--- src/rtl/vc_skid_pkg.sv ---
// ---------------------------------------------------------------------------
// vc_skid_pkg
//   Shared definitions for the two-entry val/rdy skid register.
//   - VC_SKID_EMPTY / VC_SKID_BUSY / VC_SKID_FULL : 2-bit state encodings
//   - vc_skid_src_e : data source selected in front of the main register
//   - vc_skid_occupancy() : number of held entries for a state encoding
// ---------------------------------------------------------------------------
package vc_skid_pkg;

  localparam logic [1:0] VC_SKID_EMPTY = 2'd0;  // no entries
  localparam logic [1:0] VC_SKID_BUSY  = 2'd1;  // one entry, in main
  localparam logic [1:0] VC_SKID_FULL  = 2'd2;  // main is older, skid is newer

  // Which value gets written into the main register when it is enabled.
  typedef enum logic {
    VC_SKID_SRC_ENQ  = 1'b0,
    VC_SKID_SRC_SKID = 1'b1
  } vc_skid_src_e;

  // Entries held for a given state; the illegal encoding counts as empty.
  function automatic logic [1:0] vc_skid_occupancy(input logic [1:0] state);
    logic [1:0] n;
    n = 2'd0;
    case (state)
      VC_SKID_BUSY: n = 2'd1;
      VC_SKID_FULL: n = 2'd2;
      default:      n = 2'd0;
    endcase
    return n;
  endfunction

endpackage

--- src/rtl/vc_skid_reg_enreg.sv ---
// ---------------------------------------------------------------------------
// vc_EnReg
//   Plain enable register, no reset. Holds its value unless en is high.
//   Ports:
//     clk  in           clock
//     en   in           load enable
//     d    in  [p_nbits] data in
//     q    out [p_nbits] registered data
// ---------------------------------------------------------------------------
module vc_EnReg #(
  parameter int unsigned p_nbits = 1
) (
  input  logic               clk,
  input  logic               en,
  input  logic [p_nbits-1:0] d,
  output logic [p_nbits-1:0] q
);

  logic [p_nbits-1:0] data_q;
  logic [p_nbits-1:0] data_d;

  always_comb begin
    data_d = data_q;
    if (en) begin
      data_d = d;
    end
  end

  always_ff @(posedge clk) begin
    data_q <= data_d;
  end

  assign q = data_q;

endmodule

--- src/rtl/vc_skid_reg_resetreg.sv ---
// ---------------------------------------------------------------------------
// vc_ResetReg
//   Register loaded every cycle, forced to p_reset_value by a synchronous,
//   active-high reset.
//   Ports:
//     clk    in            clock
//     reset  in            synchronous reset, active high
//     d      in  [p_nbits] next value
//     q      out [p_nbits] registered value
// ---------------------------------------------------------------------------
module vc_ResetReg #(
  parameter int unsigned          p_nbits       = 1,
  parameter logic [p_nbits-1:0]   p_reset_value = '0
) (
  input  logic               clk,
  input  logic               reset,
  input  logic [p_nbits-1:0] d,
  output logic [p_nbits-1:0] q
);

  logic [p_nbits-1:0] data_q;
  logic [p_nbits-1:0] data_d;

  always_comb begin
    data_d = d;
    if (reset) begin
      data_d = p_reset_value;
    end
  end

  always_ff @(posedge clk) begin
    data_q <= data_d;
  end

  assign q = data_q;

endmodule

--- src/rtl/vc_skid_reg.sv ---
// ---------------------------------------------------------------------------
// vc_skid_reg
//   Two-entry, fully registered val/rdy pipeline stage. Carries messages
//   forward in strict FIFO order and cuts the combinational ready path:
//   deq_val, deq_msg and enq_rdy depend only on flops (and reset).
//
//   Ports:
//     clk      in            clock, rising edge
//     reset    in            synchronous reset, active high
//     enq_val  in            upstream message valid
//     enq_rdy  out           stage can accept a message this cycle
//     enq_msg  in  [p_nbits] upstream message
//     deq_val  out           message presented downstream
//     deq_rdy  in            downstream accepts this cycle
//     deq_msg  out [p_nbits] downstream message (the main register)
//
//   Optional build macro: VC_SKID_ASSERT_EN
//     When defined, simulation assertions check for X on enq_val/deq_rdy
//     outside reset, an enq fire while FULL, and the illegal state 2'd3.
//     When undefined no assertion logic is compiled.
// ---------------------------------------------------------------------------
module vc_skid_reg
  import vc_skid_pkg::*;
#(
  parameter int unsigned p_nbits = 1
) (
  input  logic               clk,
  input  logic               reset,
  input  logic               enq_val,
  output logic               enq_rdy,
  input  logic [p_nbits-1:0] enq_msg,
  output logic               deq_val,
  input  logic               deq_rdy,
  output logic [p_nbits-1:0] deq_msg
);

  logic [1:0]         state_q;
  logic [1:0]         state_d;
  logic [p_nbits-1:0] main_q;
  logic [p_nbits-1:0] main_d;
  logic [p_nbits-1:0] skid_q;
  logic               main_en;
  logic               skid_en;
  vc_skid_src_e       main_src;
  logic               enq_fire;
  logic               deq_fire;

  // Output decode uses only the state flop and reset, never enq_val/deq_rdy.
  assign deq_val  = (state_q != VC_SKID_EMPTY);
  assign enq_rdy  = (state_q != VC_SKID_FULL) & ~reset;
  assign deq_msg  = main_q;

  assign enq_fire = enq_val & enq_rdy;
  assign deq_fire = deq_val & deq_rdy;

  // Next-state and register-enable logic.
  always_comb begin
    state_d  = state_q;
    main_en  = 1'b0;
    skid_en  = 1'b0;
    main_src = VC_SKID_SRC_ENQ;
    case (state_q)
      VC_SKID_EMPTY: begin
        if (enq_fire) begin
          state_d = VC_SKID_BUSY;
          main_en = 1'b1;
        end
      end
      VC_SKID_BUSY: begin
        if (enq_fire && deq_fire) begin
          // Pass-through: the outgoing entry is replaced in place.
          main_en = 1'b1;
        end else if (enq_fire) begin
          // Downstream stalled: park the newer entry in skid.
          state_d = VC_SKID_FULL;
          skid_en = 1'b1;
        end else if (deq_fire) begin
          state_d = VC_SKID_EMPTY;
        end
      end
      VC_SKID_FULL: begin
        // enq_rdy is low here, so only the drain path exists.
        if (deq_fire) begin
          state_d  = VC_SKID_BUSY;
          main_en  = 1'b1;
          main_src = VC_SKID_SRC_SKID;
        end
      end
      default: begin
        // Illegal encoding recovers to EMPTY.
        state_d = VC_SKID_EMPTY;
      end
    endcase
  end

  // Data source mux in front of the main register.
  always_comb begin
    main_d = enq_msg;
    if (main_src == VC_SKID_SRC_SKID) begin
      main_d = skid_q;
    end
  end

  vc_ResetReg #(
    .p_nbits       (2),
    .p_reset_value (VC_SKID_EMPTY)
  ) state_reg (
    .clk   (clk),
    .reset (reset),
    .d     (state_d),
    .q     (state_q)
  );

  vc_EnReg #(
    .p_nbits (p_nbits)
  ) main (
    .clk (clk),
    .en  (main_en),
    .d   (main_d),
    .q   (main_q)
  );

  vc_EnReg #(
    .p_nbits (p_nbits)
  ) skid (
    .clk (clk),
    .en  (skid_en),
    .d   (enq_msg),
    .q   (skid_q)
  );

`ifdef VC_SKID_ASSERT_EN
`ifndef VC_ASSERT_NOT_X
`define VC_ASSERT_NOT_X(sig) assert (!$isunknown(sig)) else $error("vc_skid_reg: X on sig")
`endif
  always_ff @(posedge clk) begin
    if (!reset) begin
      `VC_ASSERT_NOT_X(enq_val);
      `VC_ASSERT_NOT_X(deq_rdy);
      assert (!(enq_fire && (state_q == VC_SKID_FULL)))
        else $error("vc_skid_reg: enq fire while full");
      assert (state_q != 2'd3)
        else $error("vc_skid_reg: illegal state encoding");
      assert (vc_skid_occupancy(state_q) <= 2'd2)
        else $error("vc_skid_reg: occupancy out of range");
    end
  end
`endif

endmodule

--- config.mk ---
export PLATFORM = asap7
export DESIGN_NAME = vc_skid_reg
export DESIGN_NICKNAME = d
export VERILOG_FILES = /design/src/rtl/vc_skid_pkg.sv /design/src/rtl/vc_skid_reg_enreg.sv /design/src/rtl/vc_skid_reg_resetreg.sv /design/src/rtl/vc_skid_reg.sv
export SDC_FILE = /design/constraint.sdc
export NUM_CORES = 1
export LEC_CHECK = 0
export BUFFER_PORTS_ARGS = -buffer_cell BUFx2_ASAP7_75t_R
export CAP_MARGIN = 0
export CORE_AREA = 2 2 6.1 6.3
export CORNER = BC
export CTS_BUF_LIST = BUFx8_ASAP7_75t_R
export DETAILED_ROUTE_END_ITERATION = 12
export DIE_AREA = 0 0 8.1 8.3
export GPL_TIMING_DRIVEN = 0
export SLEW_MARGIN = 20
export SYNTH_ARGS = -nofsm -noshare
export SYNTH_HDL_FRONTEND = slang
export SYNTH_SLANG_ARGS = --single-unit
--- constraint.sdc ---
# times in ps, capacitances in fF
create_clock -name clk -period 390 [get_ports clk]
set_input_delay 39 -clock clk [delete_from_list [all_inputs] [get_ports clk]]
set_output_delay 39 -clock clk [all_outputs]
set_load 1 [all_outputs]
==> results of run 1 <==
-- where the power goes --
part / switching, mW / internal [mW] / total [mW]
Sequential: 0.00138 / 0.0193 / 0.0207
Clock: 0.00752 / 0.0345 / 0.0421
Combinational: 0.00719 / 0.00806 / 0.0153
-- worst paths after layout --
path | from | to | slack (ps)
worst max-delay path | state_reg.q[1] | enq_rdy | 204
worst min-delay path | reset | state_reg.q[0] | 19
worst max register to register | state_reg.q[1] | skid.q | 254
worst min register to register | skid.q | skid.q | 46
-- sequential cells by signal (all words and copies together), names as in the netlist --
signal / count
state_reg.q: 2
main.q: 1
skid.q: 1
-- kinds of logic after synthesis --
kind of cell / synth area share (%)
and+or+nand+nor: 29.5
AOI/OAI and AO/OA: 27.4
buffers and inverters: 15.1
DFF: 28.1
-- area by class of cell --
type                            instances  area [sq um]
Sequential cell                         4          1.17
Tap cell                               30         0.875
Buffer                                  3         0.350
Multi-Input combinational cell         23          2.36
Clock buffer                            3         0.525
Timing Repair Buffer                    5         0.365
Fill cell                              83          10.3
Inverter                                6         0.277
-- per-stage QoR --
| stage | cell area, sq um | util [%] | hold slack, ps | power (mW) | setup WS, ps |
|---|---|---|---|---|---|
| floorplan | 4.16 | - | 43.9 | 0.0331 | 254 |
| global placement | 5.39 | 33.3 | 45.6 | 0.0363 | 235 |
| detailed placement | 5.39 | 33.3 | 45.0 | 0.0364 | 235 |
| CTS | 5.92 | 36.6 | 19.5 | 0.0785 | 202 |
| global route | 5.92 | 36.6 | 20.3 | 0.0799 | 198 |
| finish | 5.92 | 36.6 | 19.1 | 0.0780 | 204 |
-- Yosys cell counts, drive strengths merged --
| library cell | number | area share, % |
|---|---|---|
| AND2 | 1 | 2.1 |
| DFFHQN | 4 | 28 |
| AOI21 | 1 | 2.8 |
| AO221 | 1 | 3.5 |
| BUF | 3 | 8.4 |
| AND4 | 1 | 2.5 |
| OAI22 | 1 | 3.5 |
| NAND2 | 5 | 12 |
| OA211 | 1 | 2.8 |
| AO21 | 3 | 6.3 |
| OA21 | 2 | 4.9 |
| NOR2 | 3 | 6.3 |
| OR4 | 1 | 2.5 |
| OR3 | 2 | 4.2 |
| AOI22 | 1 | 3.5 |
| INV | 6 | 6.7 |
-- layer usage --
layer	up-vias	GRT usage, %	wire (um)
M6	0	0	0
M4	6	0.720	6
M1	136	-	-
M7	-	0	0
M2	158	2.48	26
M3	10	2.46	31
M5	0	1.87	8
-- worst max-delay path: stages (launching register included) --
cell and delay (ps):
DFFHQNx1 51, INVx1 23, AND2x2 21, NOR2x1 7, BUFx2 14
==> summary.txt, run 1 <==
Run status
  – Status: finished, final reports clean

Route
  – Antenna viol nets, final: 0
  – Via density: 4.19
  – Final WL: roughly 72 um
  – Final routed DRC violation total: 0
  – Pre-Repair DR Iteration Count: 2
  – Avg WL per Cell: slightly below 1 um
  – Initial DRC Count: 1
  – Total via count in the routed design: 310

Global routing
  – Pin count of the biggest net entering global routing: 10
  – Overall fraction of global-route tracks in use: 1.49%
  – Remaining global-route overflow: 0
  – Via count of the first global-routing pass: between 200 and 300
  – Wire length of the first global-routing pass: approximately 120 um

Synthesis
  – Number of library cell types mapped by synthesis: 20
  – Sequential share of the synthesized area: 28.1%
  – Synthesized area per cell: 0.115 sq um
  – Synth Register Bits: 4
  – Syn Nets: 41
  – Cells after synthesis: 36
  – Total number of yosys warnings: 1
  – Mapped Area: 4.16 sq um

Timing
  – Count of final max-slew check failures: 0
  – Crit path time final: 186 ps
  – Clock skew: 0.249 ps
  – Post-route setup TNS: 0 ps
  – Total of endpoints with negative setup slack in the final report: 0
  – Number of failing hold endpoints at the final stage: 0
  – Ratio of final minimum period to clock period: between 40% and 50%
  – Headroom to the max-slew limit: between 80% and 90%
  – Transition time at the pin with the least slew margin: 44.8 ps
  – RSZ-0062 raised after global routing: false
  – Max Freq: 5.36 GHz

Power and ir drop
  – Cell area power density: 13200 mW/mm^2
  – Largest voltage drop on the vdd net: 2.30 mV
  – Leakage power summed over all cells: 3.22 nW

Setup path
  – Data arrival time of the critical path: approximately 150 ps
  – Critical path launch point type: flop
  – Top fanout value on the critical path: 5
  – Type of destination of the critical path: output port
  – Number of cells on the worst reg-to-reg path: 4
  – Critical path type: reg -> out
  – Required @ worst endpoint: 351 ps

Clocking
  – Worst-case clock buffer depth: 2
  – Post CTS Setup Buffer Count: 0
  – Worst-path clk slew: 7 ps
  – Inserted Clock Buffers: 3
  – CTS sink cnt: 4
  – Number of gates given a new drive strength after cts: 0
  – Count of hold-fix buffers inserted at cts: 0
  – Clock Latency Late Sink: ~30 ps
  – Maximum level of the CTS H-tree: 1
  – Root Buffer Master: BUFx8
  – Clock tree from TritonCTS: done

Floorplan
  – Rows: 15
  – Die footprint: 67.2 sq um
  – Number of I/O pins: 8
  – Die span in x: 8.10 um
  – Effective utilization at floorplan: 25.7%
  – Std-Cell Core Area: 16.2 sq um
  – Die Height: 8.30 um

Final layout
  – Diodes inserted: 0
  – Commonest cells after routing, fill and taps aside: 5 x INVx1, 5 x BUFx2, 4 x NAND2x1, 4 x DFFHQNx1
  – Share of layout cells above drive strength 1: 38.6%
  – Net count of the finished layout: 51
  – Area grow syn2layout: 42.5%
  – Count of placed standard cells in the final layout, fillers left out: 74

Placement
  – Final HPWL from detailed placement: 60 um
  – Last weighted congestion value of the routability-driven placer: 0.466
  – Quantity of I/O buffers inserted on ports: 5
  – Cells after DPL: 71

Hold path
  – Number of cells traversed by the worst hold path: 2
  – Worst hold-check path type: in -> reg

Run
  – Max-capacitance violation count: 0
(Power assumes the default switching activity.)
==> run 2: changes to the inputs <==
Clock period 390 ps to 190 ps, I/O delays scaled along.
==> summary.txt, run 2 (same netlist as run 1, synthesis figures left out) <==
Run status
  – Status: finished, final reports clean

Global routing
  – Overall fraction of global-route tracks in use: 1.49%
  – Pin count of the biggest net entering global routing: 10
  – Remaining global-route overflow: 0
  – Via count of the first global-routing pass: 299
  – Wire length of the first global-routing pass: around 120 um

Final layout
  – Most frequent standard cell in the layout excluding fill and tap cells: BUFx2
  – Net count of the finished layout: 52
  – Commonest cells after routing, fill and taps aside: 6 x BUFx2, 5 x INVx1, 4 x NAND2x1, 4 x DFFHQNx1
  – Fin util: a little under two fifths
  – Diodes inserted: 0
  – Area grow syn2layout: 44.2%
  – Number of flip-flops under the largest register name: 2
  – Share of layout cells above drive strength 1: 40.0%
  – Final Cell Area: 5.99 sq um

Timing
  – Total of endpoints with negative setup slack in the final report: 0
  – Clock skew: 0.249 ps
  – Count of final max-slew check failures: 0
  – Max Freq: 6.01 GHz
  – Transition time at the pin with the least slew margin: 44.8 ps
  – Ratio of final minimum period to clock period: 87.6%
  – Crit path time final: around 170 ps
  – Headroom to the max-slew limit: between 80% and 90%
  – Post-route setup TNS: 0 ps
  – RSZ-0062 raised after global routing: false
  – Number of failing hold endpoints at the final stage: 0

Clocking
  – Clock Latency Late Sink: between 30 and 40 ps
  – Inserted Clock Buffers: 3
  – Count of hold-fix buffers inserted at cts: 1
  – Worst-case clock buffer depth: 2
  – Clock tree from TritonCTS: done
  – Maximum level of the CTS H-tree: 1
  – Root Buffer Master: BUFx8
  – Number of gates given a new drive strength after cts: 0
  – Worst-path clk slew: 7 ps
  – CTS sink cnt: 4
  – Post CTS Setup Buffer Count: 0

Placement
  – Final HPWL from detailed placement: 60 um
  – Quantity of I/O buffers inserted on ports: 5
  – Instance area at placement: roughly 5.4 sq um
  – Last weighted congestion value of the routability-driven placer: 0.466

Floorplan
  – Std-Cell Core Area: 16.2 sq um
  – Number of I/O pins: 8
  – Effective utilization at floorplan: 25.7%
  – Die Height: 8.30 um
  – Die footprint: 67.2 sq um
  – Rows: 15
  – Die span in x: 8.10 um

Route
  – Initial DRC Count: 12
  – Final WL: 72 um
  – Antenna viol nets, final: 0
  – Avg WL per Cell: 0.960 um
  – Via density: between 4 and 5
  – Final routed DRC violation total: 0
  – Total via count in the routed design: around 310
  – Pre-Repair DR Iteration Count: 2

Setup path
  – Critical path type: reg -> out
  – Type of destination of the critical path: output port
  – Top fanout value on the critical path: 5
  – Critical path launch point type: flop
  – Number of cells on the worst reg-to-reg path: 4
  – Data arrival time of the critical path: 147 ps
  – Required @ worst endpoint: 171 ps

Run
  – Max-capacitance violation count: 0

Power and ir drop
  – Largest voltage drop on the vdd net: 4.73 mV
  – Cell area power density: 26800 mW/mm^2
  – Leakage power summed over all cells: roughly 3.3 nW
  – Total power consumption of the routed design: 0.161 mW

Hold path
  – Worst hold-check path type: in -> reg
  – Number of cells traversed by the worst hold path: 2
==> run 2: cell types whose count changed in the layout (fill, tap and decap cells not counted) <==
cell / previous run / this run
BUFx2: 5 / 6
==> run 2: through the flow <==
stage	instances	hold WS (ps)	setup WS, ps
3_3_place_gp	71	31.8	50.7
5_1_grt	75	5.95	18.1
4_1_cts	75	5.39	22.0
6_report	75	5.47	23.5
3_5_place_dp	71	31.7	50.0
2_1_floorplan	36	24.6	55.2
==> run 2: per-layer routing <==
metal | part of all wire (%) | routed length (um) | up-vias | GRT usage (%)
M7 | 0 | 0 | - | 0
M6 | 0 | 0 | 0 | 0
M5 | 11 | 8 | 0 | 1.99
M4 | 8.3 | 6 | 6 | 0.720
M3 | 43 | 31 | 10 | 2.37
M2 | 36 | 26 | 160 | 2.48
M1 | - | - | 138 | -
==> run 2: where the power goes <==
part | internal (mW) | leakage (nW) | switching (mW)
Combinational | 0.0169 | 2.20 | 0.0149
Clock | 0.0709 | 0.457 | 0.0154
Sequential | 0.0396 | 0.610 | 0.00283
==> run 2: area by class of cell <==
type	instances	area, sq um
tap	30	0.875
sequential	4	1.17
multi-input combinational	23	2.36
clock buffer	3	0.525
timing repair buffer	6	0.437
buffer	3	0.350
inverter	6	0.277
fill	86	10.2
==> run 2: worst paths after layout <==
| kind | start | end | slack, ps |
|---|---|---|---|
| max reg2reg | state_reg.q[1] | skid.q | 54 |
| min | enq_msg | skid.q | 5 |
| min reg2reg | skid.q | skid.q | 46 |
| max | state_reg.q[1] | enq_rdy | 24 |
==> run 2: worst max-delay path, cell delays in order (launching register included) <==
cell      delay, ps
DFFHQNx1         51
INVx1            23
AND2x2           21
NOR2x1            7
BUFx2            14
==> run 3: changes to the inputs <==
Settings changed: CORE_AREA 2 2 6.1 6.3 to 3 3 7.1 7.3, DIE_AREA 0 0 8.1 8.3 to 0 0 10.1 10.3.
Clock period 190 ps to 170 ps, I/O delays scaled along.
==> summary.txt, run 3 (same netlist as run 1, synthesis figures left out) <==
Power and ir drop
  – Sequential group share of total power: 26.5%
  – Clock share of power: 53.6%
  – Internal power contribution: ~0.14 mW
  – Net switching share of the total power: 20.6%
  – Gate power share: 19.9%
  – Total net switching power: 0.0369 mW
  – Cell area power density: 29900 mW/mm^2
  – Largest voltage drop on the vdd net: 9.09 mV
  – Leakage power summed over all cells: around 3.3 nW

Route
  – M2 routed wirelength after detailed routing: roughly 31 um
  – Total via count in the routed design: 300
  – Antenna viol nets, final: 0
  – Initial DRC Count: 3
  – WL M4: 9 um
  – Final routed DRC violation total: 0
  – Pre-Repair DR Iteration Count: 2
  – Via density: approximately 4.0
  – Final WL: 83 um
  – Avg WL per Cell: 1.11 um
  – M3 wire length: 28 um

Timing
  – Final WS setup: 9.02 ps
  – Final-layout worst hold slack: around 3.4 ps
  – Max Freq: around 6.2 GHz
  – Clock skew: 0.293 ps
  – RSZ-0062 raised after global routing: false
  – Post-route setup TNS: 0 ps
  – Headroom to the max-slew limit: 90.5%
  – Crit path time final: 161 ps
  – Ratio of final minimum period to clock period: 94.7%
  – Number of failing hold endpoints at the final stage: 0
  – Total of endpoints with negative setup slack in the final report: 0
  – Count of final max-slew check failures: 0
  – Transition time at the pin with the least slew margin: a little over 30 ps

Run status
  – Status: finished, final reports clean

Floorplan
  – Rows: 15
  – Die span in x: 10.1 um
  – Die footprint: 104 sq um
  – Die Height: 10.3 um
  – Number of I/O pins: 8
  – Std-Cell Core Area: 16.4 sq um
  – Effective utilization at floorplan: 25.3%

Setup path
  – Critical path type: reg -> out
  – Critical path launch point type: flop
  – Delay of the slowest critical-path stage: 51 ps
  – Number of cells on the worst reg-to-reg path: 4
  – Launching point of the worst reg2reg path: state_reg.q[1]
  – Type of destination of the critical path: output port
  – Top fanout value on the critical path: 5
  – Slack of the worst reg-to-reg path: 38 ps
  – Slowest library cell on the worst path: DFFHQNx2
  – Required @ worst endpoint: 153 ps
  – Terminus of the critical flop-to-flop path: skid.q
  – Cells along the critical path: INVx1 -> AND2x2 -> NOR2x1 -> BUFx2
  – Data arrival time of the critical path: 144 ps

Hold path
  – Worst hold-check path type: in -> reg
  – Hold EP: skid.q
  – Origin of the worst min-delay path: enq_msg
  – Number of cells traversed by the worst hold path: 2

Final layout
  – Number of flip-flops under the largest register name: 2
  – Commonest cells after routing, fill and taps aside: 6 x BUFx2, 5 x INVx1, 4 x NAND2x1
  – Final Cell Area: 6.01 sq um
  – Share of layout cells above drive strength 1: roughly 42%
  – Net count of the finished layout: between 50 and 60
  – Diodes inserted: 0
  – Area grow syn2layout: 44.6%
  – Most frequent standard cell in the layout excluding fill and tap cells: BUFx2
  – Count of placed standard cells in the final layout, fillers left out: 75

Clocking
  – Worst-case clock buffer depth: 2
  – Clock tree from TritonCTS: done
  – CTS sink cnt: 4
  – Clock Latency Late Sink: 30 ps
  – Root Buffer Master: BUFx8
  – Inserted Clock Buffers: 3
  – Maximum level of the CTS H-tree: 1
  – Worst-path clk slew: 7 ps

Global routing
  – Overall fraction of global-route tracks in use: about 1.1%
  – Pin count of the biggest net entering global routing: 10
  – Remaining global-route overflow: 0
  – Wire length of the first global-routing pass: 139 um
  – Via count of the first global-routing pass: between 300 and 400

Placement
  – Cells after DPL: slightly above 70
  – Setup WS pre-CTS: 30.0 ps
  – Instance area at placement: 5.39 sq um
  – Final HPWL from detailed placement: 70.1 um
  – Quantity of I/O buffers inserted on ports: 5
  – Last weighted congestion value of the routability-driven placer: 0.438

Run
  – Max-capacitance violation count: 0
run 3: layout make-up:
type                       instances  area (sq um)
buffer                             3         0.350
clock buffer                       3         0.525
fill                              95          10.4
inverter                           6         0.277
multi-input combinational         23          2.36
sequential                         4          1.18
tap                               30         0.875
timing repair buffer               6         0.437
run 3: what timing repair did:
item | in CTS | in global routing
setup endpoints to repair | 0 | 1
gates resized for setup | 0 | 1
endpoints found under the hold margin | 1 | 0
setup buffers | 0 | 0
hold buffers | 1 | 0
run 3: metal layers:
metal  global-route usage [%]  share of wire (%)  vias up
M5                       1.79                 16        0
M2                       2.04                 37      146
M3                       1.42                 34       10
M1                          -                  -      138
M4                      0.629                 11        6
M7                          0                  0        -
M6                          0                  0        0
run 3: power by group through the flow:
stage	Sequential [mW]	Clock, mW	Combinational [mW]
2_1_floorplan	0.0478	0	0.0282
3_3_place_gp	0.0481	0	0.0354
3_5_place_dp	0.0480	0	0.0359
4_1_cts	0.0475	0.0968	0.0364
5_1_grt	0.0479	0.0994	0.0380
6_report	0.0476	0.0961	0.0357
run 3: critical path, delay by kind of cell (launching register included):
family | cells | cell delay, ps
flops | 1 | 51
simple gates | 2 | 27
buf+inv | 2 | 34
run 3: worst max-delay path by stage:
| stage | startpoint | to |
|---|---|---|
| 2_1_floorplan | state_reg.q[1] | skid.q |
| 6_report | state_reg.q[1] | enq_rdy |
| 4_1_cts | state_reg.q[1] | enq_rdy |
| 3_3_place_gp | state_reg.q[1] | main.q |
| 3_5_place_dp | state_reg.q[1] | skid.q |
| 5_1_grt | state_reg.q[1] | enq_rdy |
run 3: through the flow:
| step | power (mW) | util, % |
|---|---|---|
| after floorplan | 0.0760 | - |
| after global placement | 0.0835 | 32.9 |
| after detailed placement | 0.0839 | 32.9 |
| after CTS | 0.181 | 36.5 |
| after global routing | 0.185 | 36.6 |
| final | 0.179 | 36.6 |
